<file path="src/rtl/rpn_pkg.sv">
// rpn_pkg: token kinds, opcodes, FSM state type and sizing helpers shared by
// the RPN evaluator, its interface and its operand stack.
package rpn_pkg;

    localparam logic [1:0] KIND_NUM = 2'd0;
    localparam logic [1:0] KIND_X   = 2'd1;
    localparam logic [1:0] KIND_OP  = 2'd2;
    localparam logic [1:0] KIND_END = 2'd3;

    localparam logic [2:0] OPC_ADD = 3'd0;
    localparam logic [2:0] OPC_SUB = 3'd1;
    localparam logic [2:0] OPC_MUL = 3'd2;
    localparam logic [2:0] OPC_DIV = 3'd3;
    localparam logic [2:0] OPC_POW = 3'd4;

    typedef enum logic [1:0] {
        ST_ACCEPT,
        ST_WAIT_OP,
        ST_FLUSH,
        ST_REPORT
    } state_t;

    function automatic logic is_local_op(input logic [2:0] opc);
        return (opc == OPC_ADD) || (opc == OPC_SUB);
    endfunction

    function automatic logic is_external_op(input logic [2:0] opc);
        return (opc == OPC_MUL) || (opc == OPC_DIV) || (opc == OPC_POW);
    endfunction

    function automatic int count_width(input int depth);
        return $clog2(depth + 1);
    endfunction

endpackage

</file>
<file path="src/rtl/rpn_evaluator_if.sv">
// rpn_evaluator_if: token stream, external op-unit handshake and result report.
// slave is the evaluator's view; master is the token source / op unit view.
interface rpn_evaluator_if #(
    parameter int NUMBER_WIDTH = 8
);

    logic                    token_valid;
    logic                    token_ready;
    logic [1:0]              token_kind;
    logic [NUMBER_WIDTH-1:0] token_value;
    logic [NUMBER_WIDTH-1:0] x;

    logic                    op_start;
    logic [2:0]              op_code;
    logic [NUMBER_WIDTH-1:0] op_a;
    logic [NUMBER_WIDTH-1:0] op_b;
    logic                    op_done;
    logic [NUMBER_WIDTH-1:0] op_result;

    logic                    result_valid;
    logic [NUMBER_WIDTH-1:0] result;
    logic                    error;

    modport slave (
        input  token_valid, token_kind, token_value, x, op_done, op_result,
        output token_ready, op_start, op_code, op_a, op_b,
               result_valid, result, error
    );

    modport master (
        output token_valid, token_kind, token_value, x, op_done, op_result,
        input  token_ready, op_start, op_code, op_a, op_b,
               result_valid, result, error
    );

endinterface

</file>
<file path="src/rtl/rpn_stack.sv">
// rpn_stack: register-array operand stack with count, push, pop and replace-top.
// pop together with replace_top drops the top and overwrites the new top.
module rpn_stack
    import rpn_pkg::*;
#(
    parameter int WIDTH       = 8,
    parameter int DEPTH       = 8,
    parameter int COUNT_WIDTH = count_width(DEPTH)
) (
    input  logic                   clk,
    input  logic                   rst_n,
    input  logic                   push,
    input  logic                   pop,
    input  logic                   replace_top,
    input  logic                   clear,
    input  logic [WIDTH-1:0]       data_in,
    output logic [WIDTH-1:0]       top,
    output logic [WIDTH-1:0]       second,
    output logic [COUNT_WIDTH-1:0] count,
    output logic                   full,
    output logic                   empty
);

    localparam int INDEX_WIDTH = (DEPTH > 1) ? $clog2(DEPTH) : 1;

    logic [WIDTH-1:0]       entries [DEPTH];
    logic [COUNT_WIDTH-1:0] count_q;
    logic [INDEX_WIDTH-1:0] push_index;
    logic [INDEX_WIDTH-1:0] top_index;
    logic [INDEX_WIDTH-1:0] second_index;

    assign push_index   = INDEX_WIDTH'(count_q);
    assign top_index    = INDEX_WIDTH'(count_q - COUNT_WIDTH'(1));
    assign second_index = INDEX_WIDTH'(count_q - COUNT_WIDTH'(2));

    assign full   = (count_q == COUNT_WIDTH'(DEPTH));
    assign empty  = (count_q == '0);
    assign count  = count_q;
    assign top    = entries[top_index];
    assign second = entries[second_index];

    always_ff @(posedge clk or negedge rst_n) begin
        if (!rst_n) begin
            count_q <= '0;
        end else if (clear) begin
            count_q <= '0;
        end else if (push && !full) begin
            count_q <= count_q + COUNT_WIDTH'(1);
        end else if (pop && !empty) begin
            count_q <= count_q - COUNT_WIDTH'(1);
        end
    end

    // Entry storage needs no reset: the count alone defines which entries are live.
    always_ff @(posedge clk) begin
        if (push && !full) begin
            entries[push_index] <= data_in;
        end else if (replace_top && pop && !empty) begin
            entries[second_index] <= data_in;
        end else if (replace_top && !empty) begin
            entries[top_index] <= data_in;
        end
    end

endmodule

</file>
<file path="src/rtl/rpn_evaluator.sv">
// rpn_evaluator: token-stream RPN evaluator; add/sub local, mul/div/pow via external unit.
// Define RPN_EVALUATOR_SATURATE_EN for saturating add/sub instead of wrap-around.
module rpn_evaluator
    import rpn_pkg::*;
#(
    parameter int INTEGER_PART_WIDTH    = 5,
    parameter int FRACTIONAL_PART_WIDTH = 3,
    parameter int STACK_DEPTH           = 8
) (
    input logic            clk,
    input logic            rst_n,
    rpn_evaluator_if.slave bus
);

    localparam int NUMBER_WIDTH = INTEGER_PART_WIDTH + FRACTIONAL_PART_WIDTH;
    localparam int COUNT_WIDTH  = count_width(STACK_DEPTH);
    localparam int MSB          = NUMBER_WIDTH - 1;

    state_t state;
    state_t next_state;

    logic                    push;
    logic                    pop;
    logic                    replace_top;
    logic                    clear;
    logic [NUMBER_WIDTH-1:0] stack_data;
    logic [NUMBER_WIDTH-1:0] top_entry;
    logic [NUMBER_WIDTH-1:0] second_entry;
    logic [COUNT_WIDTH-1:0]  count;
    logic                    full;
    logic                    empty;
    logic                    has_two;

    logic                    dispatch;
    logic                    report;
    logic                    report_error;
    logic [NUMBER_WIDTH-1:0] report_value;

    logic [2:0]              opcode;
    logic                    is_sub;
    logic [NUMBER_WIDTH-1:0] alu_raw;
    logic [NUMBER_WIDTH-1:0] alu_result;

    logic                    op_start_q;
    logic [2:0]              op_code_q;
    logic [NUMBER_WIDTH-1:0] op_a_q;
    logic [NUMBER_WIDTH-1:0] op_b_q;
    logic                    result_valid_q;
    logic [NUMBER_WIDTH-1:0] result_q;
    logic                    error_q;

    rpn_stack #(
        .WIDTH       (NUMBER_WIDTH),
        .DEPTH       (STACK_DEPTH),
        .COUNT_WIDTH (COUNT_WIDTH)
    ) u_stack (
        .clk         (clk),
        .rst_n       (rst_n),
        .push        (push),
        .pop         (pop),
        .replace_top (replace_top),
        .clear       (clear),
        .data_in     (stack_data),
        .top         (top_entry),
        .second      (second_entry),
        .count       (count),
        .full        (full),
        .empty       (empty)
    );

    assign opcode  = bus.token_value[2:0];
    assign has_two = !empty && (count != COUNT_WIDTH'(1));
    assign is_sub  = (opcode == OPC_SUB);
    assign alu_raw = is_sub ? (second_entry - top_entry) : (second_entry + top_entry);

`ifdef RPN_EVALUATOR_SATURATE_EN
    localparam logic [NUMBER_WIDTH-1:0] MAX_POS = {1'b0, {(NUMBER_WIDTH-1){1'b1}}};
    localparam logic [NUMBER_WIDTH-1:0] MIN_NEG = {1'b1, {(NUMBER_WIDTH-1){1'b0}}};

    logic alu_overflow;

    // Overflow: result sign differs from a when the effective operand signs agree.
    assign alu_overflow = is_sub
        ? ((second_entry[MSB] != top_entry[MSB]) && (alu_raw[MSB] != second_entry[MSB]))
        : ((second_entry[MSB] == top_entry[MSB]) && (alu_raw[MSB] != second_entry[MSB]));
    assign alu_result = !alu_overflow ? alu_raw : (second_entry[MSB] ? MIN_NEG : MAX_POS);
`else
    assign alu_result = alu_raw;
`endif

    // Gated by rst_n so the evaluator never advertises readiness while held in reset.
    assign bus.token_ready  = rst_n && ((state == ST_ACCEPT) || (state == ST_FLUSH));
    assign bus.op_start     = op_start_q;
    assign bus.op_code      = op_code_q;
    assign bus.op_a         = op_a_q;
    assign bus.op_b         = op_b_q;
    assign bus.result_valid = result_valid_q;
    assign bus.result       = result_q;
    assign bus.error        = error_q;

    always_ff @(posedge clk or negedge rst_n) begin
        if (!rst_n) begin
            state <= ST_ACCEPT;
        end else begin
            state <= next_state;
        end
    end

    always_comb begin
        next_state   = state;
        push         = 1'b0;
        pop          = 1'b0;
        replace_top  = 1'b0;
        clear        = 1'b0;
        stack_data   = alu_result;
        dispatch     = 1'b0;
        report       = 1'b0;
        report_error = 1'b0;
        report_value = '0;
        case (state)
            ST_ACCEPT: begin
                if (bus.token_valid) begin
                    case (bus.token_kind)
                        KIND_NUM, KIND_X: begin
                            stack_data = (bus.token_kind == KIND_X) ? bus.x : bus.token_value;
                            if (full) begin
                                next_state = ST_FLUSH;
                            end else begin
                                push = 1'b1;
                            end
                        end
                        KIND_OP: begin
                            if (!has_two || !(is_local_op(opcode) || is_external_op(opcode))) begin
                                next_state = ST_FLUSH;
                            end else if (is_local_op(opcode)) begin
                                pop         = 1'b1;
                                replace_top = 1'b1;
                            end else begin
                                dispatch   = 1'b1;
                                next_state = ST_WAIT_OP;
                            end
                        end
                        KIND_END: begin
                            report     = 1'b1;
                            next_state = ST_REPORT;
                            if (count == COUNT_WIDTH'(1)) begin
                                report_value = top_entry;
                            end else begin
                                report_error = 1'b1;
                            end
                        end
                    endcase
                end
            end
            ST_WAIT_OP: begin
                if (bus.op_done) begin
                    pop         = 1'b1;
                    replace_top = 1'b1;
                    stack_data  = bus.op_result;
                    next_state  = ST_ACCEPT;
                end
            end
            ST_FLUSH: begin
                if (bus.token_valid && (bus.token_kind == KIND_END)) begin
                    report       = 1'b1;
                    report_error = 1'b1;
                    next_state   = ST_REPORT;
                end
            end
            ST_REPORT: begin
                clear      = 1'b1;
                next_state = ST_ACCEPT;
            end
        endcase
    end

    // Operands and opcode stay latched after dispatch until the next dispatch.
    always_ff @(posedge clk or negedge rst_n) begin
        if (!rst_n) begin
            op_start_q     <= 1'b0;
            op_code_q      <= '0;
            op_a_q         <= '0;
            op_b_q         <= '0;
            result_valid_q <= 1'b0;
            result_q       <= '0;
            error_q        <= 1'b0;
        end else begin
            op_start_q     <= dispatch;
            result_valid_q <= report;
            if (dispatch) begin
                op_code_q <= opcode;
                op_a_q    <= second_entry;
                op_b_q    <= top_entry;
            end
            if (report) begin
                result_q <= report_value;
                error_q  <= report_error;
            end
        end
    end

endmodule

</file>
<file path="src/flat_wrapper.sv">
// flat-port wrapper written by rule: the top's interface ports become plain ports
module rpn_evaluator_flat import rpn_pkg::*;
#(
    parameter int INTEGER_PART_WIDTH    = 5,
    parameter int FRACTIONAL_PART_WIDTH = 3,
    parameter int STACK_DEPTH           = 8
)
  (clk, rst_n, bus_token_valid, bus_token_kind, bus_token_value, bus_x, bus_op_done, bus_op_result, bus_token_ready, bus_op_start, bus_op_code, bus_op_a, bus_op_b, bus_result_valid, bus_result, bus_error);
  rpn_evaluator_if #(.NUMBER_WIDTH((8))) bus_i ();
  input logic clk;
  input logic rst_n;
  input wire logic [$bits(bus_i.token_valid)-1:0] bus_token_valid;
  input wire logic [$bits(bus_i.token_kind)-1:0] bus_token_kind;
  input wire logic [$bits(bus_i.token_value)-1:0] bus_token_value;
  input wire logic [$bits(bus_i.x)-1:0] bus_x;
  input wire logic [$bits(bus_i.op_done)-1:0] bus_op_done;
  input wire logic [$bits(bus_i.op_result)-1:0] bus_op_result;
  output wire logic [$bits(bus_i.token_ready)-1:0] bus_token_ready;
  output wire logic [$bits(bus_i.op_start)-1:0] bus_op_start;
  output wire logic [$bits(bus_i.op_code)-1:0] bus_op_code;
  output wire logic [$bits(bus_i.op_a)-1:0] bus_op_a;
  output wire logic [$bits(bus_i.op_b)-1:0] bus_op_b;
  output wire logic [$bits(bus_i.result_valid)-1:0] bus_result_valid;
  output wire logic [$bits(bus_i.result)-1:0] bus_result;
  output wire logic [$bits(bus_i.error)-1:0] bus_error;
  assign bus_i.token_valid = bus_token_valid;
  assign bus_i.token_kind = bus_token_kind;
  assign bus_i.token_value = bus_token_value;
  assign bus_i.x = bus_x;
  assign bus_i.op_done = bus_op_done;
  assign bus_i.op_result = bus_op_result;
  assign bus_token_ready = bus_i.token_ready;
  assign bus_op_start = bus_i.op_start;
  assign bus_op_code = bus_i.op_code;
  assign bus_op_a = bus_i.op_a;
  assign bus_op_b = bus_i.op_b;
  assign bus_result_valid = bus_i.result_valid;
  assign bus_result = bus_i.result;
  assign bus_error = bus_i.error;
  rpn_evaluator #(.INTEGER_PART_WIDTH(INTEGER_PART_WIDTH), .FRACTIONAL_PART_WIDTH(FRACTIONAL_PART_WIDTH), .STACK_DEPTH(STACK_DEPTH)) u_core (.clk(clk), .rst_n(rst_n), .bus(bus_i));
endmodule
</file>
<file path="config.mk">
export PLATFORM = ihp-sg13g2
export DESIGN_NAME = rpn_evaluator_flat
export DESIGN_NICKNAME = d
export VERILOG_FILES = /design/src/rtl/rpn_pkg.sv /design/src/rtl/rpn_evaluator_if.sv /design/src/rtl/rpn_stack.sv /design/src/rtl/rpn_evaluator.sv /design/src/flat_wrapper.sv
export SDC_FILE = /design/constraint.sdc
export NUM_CORES = 1
export LEC_CHECK = 0
export ABC_AREA = 1
export ABC_CLOCK_PERIOD_IN_PS = 2600
export BUFFER_PORTS_ARGS = -buffer_cell sg13g2_buf_2
export CAP_MARGIN = 15
export CORE_ASPECT_RATIO = 1.75
export CORE_MARGIN = 24
export CORE_UTILIZATION = 40
export CTS_BUF_LIST = sg13g2_buf_2 sg13g2_buf_4 sg13g2_buf_8
export DETAILED_ROUTE_END_ITERATION = 12
export PLACE_DENSITY = 0.7
export SLEW_MARGIN = 25
export SYNTH_ARGS = -nofsm -noshare
export SYNTH_HDL_FRONTEND = slang
export SYNTH_SLANG_ARGS = --single-unit
</file>
<file path="constraint.sdc">
create_clock -name clk -period 2.6 [get_ports clk]
set_clock_uncertainty 0.2 [all_clocks]
set_input_delay 0.52 -clock clk [delete_from_list [all_inputs] [get_ports clk]]
set_output_delay 0.52 -clock clk [all_outputs]
set_load 0.05 [all_outputs]
</file>
==> run_results.csv, run 1 <==
group,metric,value,unit
status,status,"finished, violations left",
status,failed_checks,"max-fanout violations",
clock_network,clk_pin_slew,0.04,ns
placed_design,dpl-instance-area,0.0121,mm2
critical_path,cp-end-kind,"register",
clock_network,clk_path_buf_depth,2,
logic_synthesis,ys_ff_latch,100,
logic_synthesis,seq_area_frac_synth,47.7,%
global_routing,first_global_vias,5161,
sta,timing.fmax,394,MHz
clock_network,root_buffer,"buf_8",
detailed_routing,drtPass1Iterations,5,
clock_network,clk_latency,0.24,ns
global_routing,grt-ovfl-total,0,
sta,rsz0062_at_grt,"true",
logic_synthesis,synthCells,668,
sta,drv_fanout,1,
placed_design,dpl.cell_count,872,
detailed_routing,vias,5634,
sta,relSlewSlack,83.1,%
final_layout,postLayoutCellArea,0.0130,mm2
critical_path,critical_path_class,"reg -> reg",
floorplan,ios,61,
clock_network,htreeDepth,4,
critical_path,worstPathRequired,2.52,ns
global_routing,grt_pass1_wl,35.8,mm
sta,min_period,2.54,ns
global_routing,grt_max_degree,17,
sta,final_hold_viol_count,0,
final_layout,n_antenna_cell,0,
sta,drv_slew,0,
detailed_routing,ant_nets,0,
critical_path,start_kind,"register",
floorplan,die_w,169,um
detailed_routing,drc,0,
placed_design,place_hpwl,19.3,mm
sta,setup_viol,0,
global_routing,track_usage,7.28,%
floorplan,die_h,260,um
clock_network,clock_sinks,100,
clock_network,cts_buffers,17,
detailed_routing,wirelength,24.2,mm
detailed_routing,wl_per_cell,25.9,um
critical_path,crit_fanout,8,
logic_synthesis,synth_area,0.0103,mm2
detailed_routing,viasPerCell,6.05,
floorplan,initial_core_util,40.8,%
logic_synthesis,avgSynthCellArea,15.4,um2
placed_design,gp_congestion,0.550,
critical_path,cpPeakStageDelay,0.21,ns
placed_design,port_buffers,60,
sta,finalCritPeriodShare,97.6,%
detailed_routing,drt_iter0_drc,418,
final_layout,drive_gt1_share,18.9,%
floorplan,n_tap_cell,0,
logic_synthesis,synth.distinct_cells,33,
floorplan,dieArea,0.0440,mm2
critical_path,worst_path_most_repeated_cell,"nand2_2",
critical_path,crit_arrival,2.45,ns
final_layout,layoutNonFillerInstCount,932,
logic_synthesis,yosys_warnings,1,
min_path,worstHoldPathType,"reg -> reg",
floorplan,rows,55,
floorplan,core_area,0.0251,mm2
final_layout,area_delta_synth_final,26.5,%
global_routing,grt_antenna_before_repair,0,
sta,tightest_slew,0.424,ns
critical_path,slowest_stage,"dfrbpq_2",
clock_network,tritoncts,"done",
flow_run,max_cap_viol_count,0,
final_layout,nNetsFinal,952,
final_layout,utilization,51.7,%
-- metal layers --
| metal | global-route usage, % | vias up | share of wire [%] | wire, um |
|---|---|---|---|---|
| Metal5 | 0 | - | 0 | 0 |
| Metal4 | 0.310 | 0 | 8.7 | 2090 |
| Metal3 | 9.61 | 252 | 38 | 9110 |
| Metal2 | 20.4 | 2575 | 54 | 13000 |
| Metal1 | - | 2807 | - | - |
-- final timing paths --
kind                       cells after the start                                 from                                      to  slack [ns]
max in group asynchronous                      4                                rst_n        u_core.bus.result[5]$_DFFE_PN0P_        1.24
min in group asynchronous                      2                                rst_n     u_core.u_stack.count[0]$_DFFE_PN0P_        0.51
hold reg to reg                                2     u_core.bus.result[0]$_DFFE_PN0P_        u_core.bus.result[0]$_DFFE_PN0P_        0.09
hold / removal                                 2     u_core.bus.result[0]$_DFFE_PN0P_        u_core.bus.result[0]$_DFFE_PN0P_        0.09
setup / recovery                              25  u_core.u_stack.count[1]$_DFFE_PN0P_  u_core.u_stack.entries[6][6]$_DFFE_PP_        0.06
setup reg to reg                              25  u_core.u_stack.count[1]$_DFFE_PN0P_  u_core.u_stack.entries[6][6]$_DFFE_PP_        0.06
-- critical path: cells and delay by family (launching register included) --
kind	cells	cell delay, ns
AOI/OAI and AO/OA	4	0.35
xor gates and xnor gates	1	0.16
buffers and inverters	5	0.44
DFF	1	0.21
muxes	1	0.12
and+or+nand+nor	14	0.93
-- layout make-up --
type,instances,area (um2)
Fill cell,1464,12200
Sequential cell,100,4900
Multi-Input combinational cell,482,4850
Timing Repair Buffer,204,1990
Tie cell,64,464
Clock buffer,17,401
Inverter,53,319
Clock inverter,12,65.3
-- registers in the layout (all words and copies together) (netlist names) --
name,cells
u_core.bus.result,8
u_core.u_stack.count,4
u_core.state,2
u_core.bus.error,1
u_core.bus.op_a,8
u_core.bus.op_code,3
u_core.bus.result_valid,1
u_core.u_stack.entries,64
u_core.bus.op_b,8
u_core.bus.op_start,1
-- what timing repair did --
item	in CTS	in global routing
resized for setup	0	46
setup buffers	0	33
hold endpoints to repair	0	0
hold buffers	0	0
setup endpoints to repair	0	32
-- layout by cell type (no fill, tap or decap), types with 5 or more instances in the layout --
cell	instances
nand2_1	136
buf_1	104
dfrbpq_1	97
buf_2	75
tiehi	64
inv_1	58
mux2_1	54
nand3_1	44
a21oi_1	38
buf_8	38
nor2_1	37
o21ai_1	37
a22oi_1	35
nand2_2	33
nand4_1	12
nor2_2	10
nor2b_1	7
xnor2_1	7
nand2b_1	6
a21oi_2	5
xor2_1	5
-- stage by stage --
step | TNS, ns | hold WS, ns | setup slack [ns]
global placement | 0 | 0.0775 | 0.00677
CTS | 0 | 0.0918 | 0.00405
finish | 0 | 0.0894 | 0.0635
global route | -1.29 | 0.109 | -0.0953
floorplan | 0 | 0.0823 | 0.334
detailed placement | -0.0694 | 0.0814 | -0.0144
-- cells in the mapped netlist --
master | instances | area (um2)
buf_4 | 5 | 72.6
inv_8 | 1 | 18.1
dfrbpq_1 | 100 | 4900
a21oi_2 | 3 | 43.5
nand2b_1 | 6 | 54.4
nand2b_2 | 1 | 14.5
o21ai_1 | 37 | 336
tiehi | 1 | 7.26
a22oi_1 | 35 | 380
nor3_1 | 3 | 27.2
nand2_2 | 13 | 142
a21oi_1 | 40 | 363
nand2_1 | 156 | 1130
nand3_1 | 44 | 399
and3_1 | 1 | 12.7
inv_2 | 3 | 21.8
xor2_1 | 5 | 72.6
nor2_2 | 5 | 54.4
buf_1 | 17 | 123
nand3b_1 | 2 | 25.4
inv_4 | 1 | 10.9
buf_2 | 9 | 81.6
nor2b_1 | 7 | 63.5
nor4_1 | 2 | 21.8
inv_1 | 48 | 261
or2_1 | 2 | 18.1
a221oi_1 | 4 | 58.1
nand4_1 | 12 | 131
mux2_1 | 54 | 980
a21o_1 | 1 | 12.7
xnor2_1 | 7 | 102
buf_8 | 1 | 23.6
nor2_1 | 42 | 305
-- cell families (layout without fill, tap and decap cells) --
kind of cell | after synthesis | count (layout) | synth area share (%)
xor+xnor | 12 | 12 | 1.70
mux | 54 | 54 | 9.54
buf+inv | 85 | 286 | 5.97
flops | 100 | 100 | 47.7
simple gates | 296 | 296 | 23.4
other cells | 1 | 64 | 0.0707
compound gates | 120 | 120 | 11.6
Power of run 1 is not shown: default switching activity piles up to over one toggle a cycle in this logic, so the estimate is an artifact.
==> run 2, diff against run 1 <==
--- a/config.mk
+++ b/config.mk
@@ -6,7 +6,7 @@
 export NUM_CORES = 1
 export LEC_CHECK = 0
 export ABC_AREA = 1
-export ABC_CLOCK_PERIOD_IN_PS = 2600
+export ABC_CLOCK_PERIOD_IN_PS = 3200
 export BUFFER_PORTS_ARGS = -buffer_cell sg13g2_buf_2
 export CAP_MARGIN = 15
 export CORE_ASPECT_RATIO = 1.75
==> constraint.sdc (replaced) <==
create_clock -name clk -period 3.2 [get_ports clk]
set_clock_uncertainty 0.2 [all_clocks]
set_input_delay 0.64 -clock clk [delete_from_list [all_inputs] [get_ports clk]]
set_output_delay 0.64 -clock clk [all_outputs]
set_load 0.05 [all_outputs]
==> run 2 against run 1 <==
Effect of this change: the flow still finishes with violations (max-fanout violations); cell count shrank 9.5%; clock-buffer cell count unchanged; non-clock buffer count fell by 89; worst setup slack improved by 0.28 ns; sequential share of layout area rose by 3.6 points; critical path type unchanged; routed wire length decreased by 6.3%; critical path depth down 3; die area did not move; first-iteration DRC count grew 1.7%; core utilization down 4.6 points; final area fell by 8.8%.
==> run_results.csv, run 2 (synthesis gave the netlist of run 1 again) <==
group,metric,value,unit
min_path,worstHoldPathCells,2,
sta,drv_fanout,1,
clock_network,cts-resized-gates,0,
clock_network,holdBufCountCts,0,
clock_network,clk_path_buf_depth,2,
flow_run,max_cap_viol_count,0,
global_routing,grt-ovfl-total,0,
placed_design,place_hpwl,18.3,mm
final_layout,area_delta_synth_final,15.4,%
floorplan,dieArea,0.0440,mm2
final_layout,final_common_cell,"nand2_1",
final_layout,fillers,1520,
critical_path,start_kind,"register",
sta,final_hold_viol_count,0,
min_path,hold_end,"u_core.bus.result[7]$_DFFE_PN0P_",
floorplan,die_h,260,um
clock_network,htreeDepth,4,
clock_network,clk_latency,0.24,ns
critical_path,critical_path_class,"reg -> reg",
detailed_routing,wl_per_cell,26.9,um
detailed_routing,viasPerCell,6.29,
critical_path,startpoint,"u_core.u_stack.count[1]$_DFFE_PN0P_",
floorplan,n_tap_cell,0,
final_layout,largest_reg_flops,64,
final_layout,n_antenna_cell,0,
floorplan,rows,55,
sta,tightest_slew,0.454,ns
detailed_routing,drt_iter0_drc,425,
status,failed_checks,"max-fanout violations",
critical_path,worstPathRequired,3.11,ns
detailed_routing,vias,5306,
sta,min_period,2.86,ns
sta,finalCritPeriodShare,89.2,%
clock_network,cts.repair_timing.setup_buffer_count,0,
sta,drv_slew,0,
critical_path,reg2reg_from,"u_core.u_stack.count[1]$_DFFE_PN0P_",
detailed_routing,wirelength,22.6,mm
sta,whs,0.0882,ns
clock_network,clock_sinks,100,
floorplan,core_area,0.0251,mm2
critical_path,cp-end-kind,"register",
global_routing,grt_pass1_wl,34.6,mm
final_layout,regMostFlops,"u_core.u_stack.entries",
critical_path,crit_fanout,8,
final_layout,layoutNonFillerInstCount,843,
critical_path,reg2reg_slack,0.34,ns
global_routing,first_global_vias,4963,
clock_network,cts_buffers,17,
final_layout,final_cell_mix,"nand2_1, dfrbpq_1, buf_2",
detailed_routing,drtPass1Iterations,5,
critical_path,crit_arrival,2.77,ns
placed_design,dpl.cell_count,814,
detailed_routing,drc,0,
global_routing,track_usage,6.96,%
sta,relSlewSlack,81.9,%
final_layout,multiInputGateArea,0.00475,mm2
sta,setup_tns,0,ns
global_routing,grt_max_degree,17,
floorplan,ios,61,
status,status,"finished, violations left",
placed_design,gp_congestion,0.561,
final_layout,nNetsFinal,863,
detailed_routing,ant_nets,0,
clock_network,root_buffer,"buf_8",
sta,timing.fmax,350,MHz
clock_network,tritoncts,"done",
critical_path,timing.rr.end,"u_core.u_stack.entries[4][7]$_DFFE_PP_",
sta,rsz0062_at_grt,"false",
placed_design,port_buffers,60,
min_path,worstHoldPathType,"reg -> reg",
sta,setup_viol,0,
min_path,hold_start,"u_core.bus.result[7]$_DFFE_PN0P_",
critical_path,r2r_cells,22,
clock_network,clk_pin_slew,0.03,ns
floorplan,initial_core_util,40.8,%
floorplan,die_w,169,um
final_layout,drive_gt1_share,13.2,%
global_routing,grt_antenna_before_repair,0,
final_layout,seq_area,0.00490,mm2
## run 2: layout make-up
| class | instances | share of cell area [%] |
|---|---|---|
| clock inverter | 12 | 0.551 |
| tie | 64 | 3.92 |
| sequential | 100 | 41.4 |
| clock buffer | 17 | 3.38 |
| timing repair buffer | 115 | 8.07 |
| inverter | 53 | 2.63 |
| multi-input combinational | 482 | 40.1 |
## run 2: metrics by stage
stage	worst slack [ns]	utilization [%]	cell area (um2)
4_1_cts	0.356	47.1	11800
6_report	0.345	47.1	11800
2_1_floorplan	0.814	-	10700
5_1_grt	0.0646	47.1	11800
3_3_place_gp	0.268	45.3	11400
3_5_place_dp	0.306	45.3	11400
## run 2: worst max path at each step
stage / to / cells after the start
CTS: u_core.u_stack.entries[1][7]$_DFFE_PP_ / 24
floorplan: u_core.u_stack.entries[7][3]$_DFFE_PP_ / 12
global placement: u_core.u_stack.entries[5][4]$_DFFE_PP_ / 14
global route: u_core.u_stack.entries[4][7]$_DFFE_PP_ / 24
finish: u_core.u_stack.entries[4][7]$_DFFE_PP_ / 22
detailed placement: u_core.u_stack.entries[5][6]$_DFFE_PP_ / 14
## run 2: critical path, cell delays in order (launching register included)
cell      delay (ns)
dfrbpq_1        0.22
buf_1           0.15
buf_1           0.13
nor2_2          0.15
buf_1           0.23
buf_1           0.19
nand2_1         0.07
nand4_1         0.06
nand2_1         0.17
inv_1           0.09
nand2_1         0.08
nand2_1         0.06
xnor2_1         0.10
xor2_1          0.16
nand2_2         0.09
nand2_2         0.05
nand2_2         0.05
nand3_1         0.06
nand2_1         0.07
a21oi_2         0.07
nand2_2         0.14
nand2_1         0.06
nand2_1         0.06
## run 2: layer usage
| metal | wire length, um | track usage [%] | vias to the layer above |
|---|---|---|---|
| Metal5 | 17 | 0 | - |
| Metal4 | 1510 | 0.250 | 3 |
| Metal3 | 8890 | 9.32 | 231 |
| Metal1 | - | - | 2606 |
| Metal2 | 12200 | 19.3 | 2466 |
Power of run 2 is left out for the same reason.
==> run 3, diff against run 2 <==
--- a/config.mk
+++ b/config.mk
@@ -15,6 +15,7 @@
 export CTS_BUF_LIST = sg13g2_buf_2 sg13g2_buf_4 sg13g2_buf_8
 export DETAILED_ROUTE_END_ITERATION = 12
 export PLACE_DENSITY = 0.7
+export RECOVER_POWER = 100
 export SLEW_MARGIN = 25
 export SYNTH_ARGS = -nofsm -noshare
 export SYNTH_HDL_FRONTEND = slang
==> run 3 against run 2 <==
Effect of this change: the flow still finishes with violations (max-fanout violations); global-route usage is the same; first-iteration DRC count grew 7.5%; clock-buffer cell count is the same; via count shrank 0.28%; sequential cell count is the same; die area is the same; worst setup slack lost 0.043 ns; sequential share of layout area grew 0.28 points.
==> run_results.csv, run 3 (synthesis gave the netlist of run 1 again) <==
group,metric,value,unit
status,status,"finished, violations left",
status,failed_checks,"max-fanout violations",
critical_path,cp-end-kind,"register",
clock_network,clk_latency,0.24,ns
power,p_leak,880,nW
clock_network,tritoncts,"done",
global_routing,track_usage,6.96,%
power,power,6.22,mW
clock_network,clock_sinks,100,
sta,finalCritPeriodShare,90.6,%
final_layout,multiInputGateArea,0.00474,mm2
detailed_routing,viasPerCell,6.28,
floorplan,n_tap_cell,0,
sta,setup_tns,0,ns
floorplan,ios,61,
sta,drv_slew,0,
critical_path,cp_num_buf_inv,2,
critical_path,crit_arrival,2.81,ns
clock_network,clk_pin_slew,0.03,ns
global_routing,first_global_vias,4963,
detailed_routing,ant_nets,0,
placed_design,dpl.cell_count,814,
detailed_routing,wl_metal4,1.31,mm
power,vdd_drop_max,0.0404,V
final_layout,final_cell_mix,"nand2_1, dfrbpq_1, buf_1",
floorplan,die_w,169,um
floorplan,core_area,0.0251,mm2
detailed_routing,wirelength,22.6,mm
placed_design,gp_congestion,0.561,
min_path,worstHoldPathType,"reg -> reg",
final_layout,final_common_cell,"nand2_1",
placed_design,place_hpwl,18.3,mm
final_layout,regMostFlops,"u_core.u_stack.entries",
critical_path,start_kind,"register",
final_layout,nNetsFinal,863,
global_routing,grt_pass1_wl,34.6,mm
final_layout,drive_gt1_share,8.42,%
detailed_routing,drtPass1Iterations,4,
clock_network,holdBufCountCts,0,
critical_path,slowest_stage,"dfrbpq_1",
final_layout,utilization,46.8,%
critical_path,cpPeakStageDelay,0.25,ns
final_layout,n_antenna_cell,0,
flow_run,max_cap_viol_count,0,
sta,final_hold_viol_count,0,
final_layout,seq_area,0.00490,mm2
sta,relSlewSlack,82.3,%
power,power_density,529,mW/mm2
clock_network,htreeDepth,4,
detailed_routing,top_layer,"Metal5",
sta,drv_fanout,1,
critical_path,crit_family,"simple AND/OR/NAND/NOR gates",
floorplan,rows,55,
floorplan,initial_core_util,40.8,%
floorplan,dieArea,0.0440,mm2
clock_network,cts-resized-gates,0,
global_routing,grt_max_degree,17,
critical_path,worstPathRequired,3.11,ns
critical_path,worst_path_most_repeated_cell,"nand2_1",
critical_path,crit_fanout,8,
detailed_routing,drt_iter0_drc,457,
detailed_routing,vias,5291,
global_routing,grt_antenna_before_repair,0,
detailed_routing,wl_per_cell,26.8,um
final_layout,layoutNonFillerInstCount,843,
clock_network,clk_path_buf_depth,2,
detailed_routing,dr_wl_metal3,8.83,mm
detailed_routing,drc,0,
clock_network,root_buffer,"buf_8",
critical_path,reg2reg_slack,0.30,ns
critical_path,critical_path_class,"reg -> reg",
placed_design,port_buffers,60,
global_routing,grt-ovfl-total,0,
floorplan,die_h,260,um
sta,min_period,2.90,ns
sta,timing.fmax,345,MHz
clock_network,cts.repair_timing.setup_buffer_count,0,
final_layout,largest_reg_flops,64,
final_layout,fillers,1545,
sta,rsz0062_at_grt,"false",
sta,tightest_slew,0.443,ns
detailed_routing,wl_metal2,12.4,mm
sta,setup_viol,0,
final_layout,area_delta_synth_final,14.6,%
clock_network,cts_buffers,17,
-- run 3: metrics by stage --
| stage | hold slack, ns | worst slack, ns | cell area [um2] |
|---|---|---|---|
| floorplan | 0.0823 | 0.814 | 10700 |
| finish | 0.0896 | 0.301 | 11800 |
| global route | 0.110 | 0.0460 | 11800 |
| detailed placement | 0.0813 | 0.306 | 11400 |
| global placement | 0.0789 | 0.268 | 11400 |
| CTS | 0.0917 | 0.356 | 11800 |
-- run 3: area by class of cell --
class	count	share of cell area [%]
inverter	53	2.65
tie	64	3.95
sequential	100	41.6
multi-input combinational	482	40.2
timing repair buffer	115	7.56
clock inverter	12	0.555
clock buffer	17	3.41
-- run 3: power by group --
| group | internal, mW | switching [mW] |
|---|---|---|
| Sequential | 2.27 | 0.195 |
| Clock | 0.399 | 0.336 |
| Combinational | 0.978 | 2.04 |
| Total | 3.65 | 2.57 |
-- run 3: layer usage --
layer | track usage [%] | vias up
Metal1 | - | 2612
Metal2 | 19.3 | 2470
Metal3 | 9.32 | 207
Metal4 | 0.250 | 2
Metal5 | 0 | -
-- run 3: path summary, 6_finish.rpt --
| kind | start | to | depth (start not counted) |
|---|---|---|---|
| setup reg to reg | u_core.u_stack.count[0]$_DFFE_PN0P_ | u_core.u_stack.entries[1][7]$_DFFE_PP_ | 25 |
| setup / recovery | u_core.u_stack.count[0]$_DFFE_PN0P_ | u_core.u_stack.entries[1][7]$_DFFE_PP_ | 25 |
| hold reg to reg | u_core.bus.result[3]$_DFFE_PN0P_ | u_core.bus.result[3]$_DFFE_PN0P_ | 2 |
| max in group asynchronous | rst_n | u_core.bus.op_b[5]$_DFFE_PN0P_ | 4 |
| hold / removal | u_core.bus.result[3]$_DFFE_PN0P_ | u_core.bus.result[3]$_DFFE_PN0P_ | 2 |
| min in group asynchronous | rst_n | u_core.u_stack.count[2]$_DFFE_PN0P_ | 1 |
-- run 3: tightest hold or removal path, cell delays in order, from the launching register on --
cell,delay (ns)
dfrbpq_1,0.18
nand2_1,0.04
o21ai_1,0.04
No activity file was read; power rests on OpenSTA's default activity.
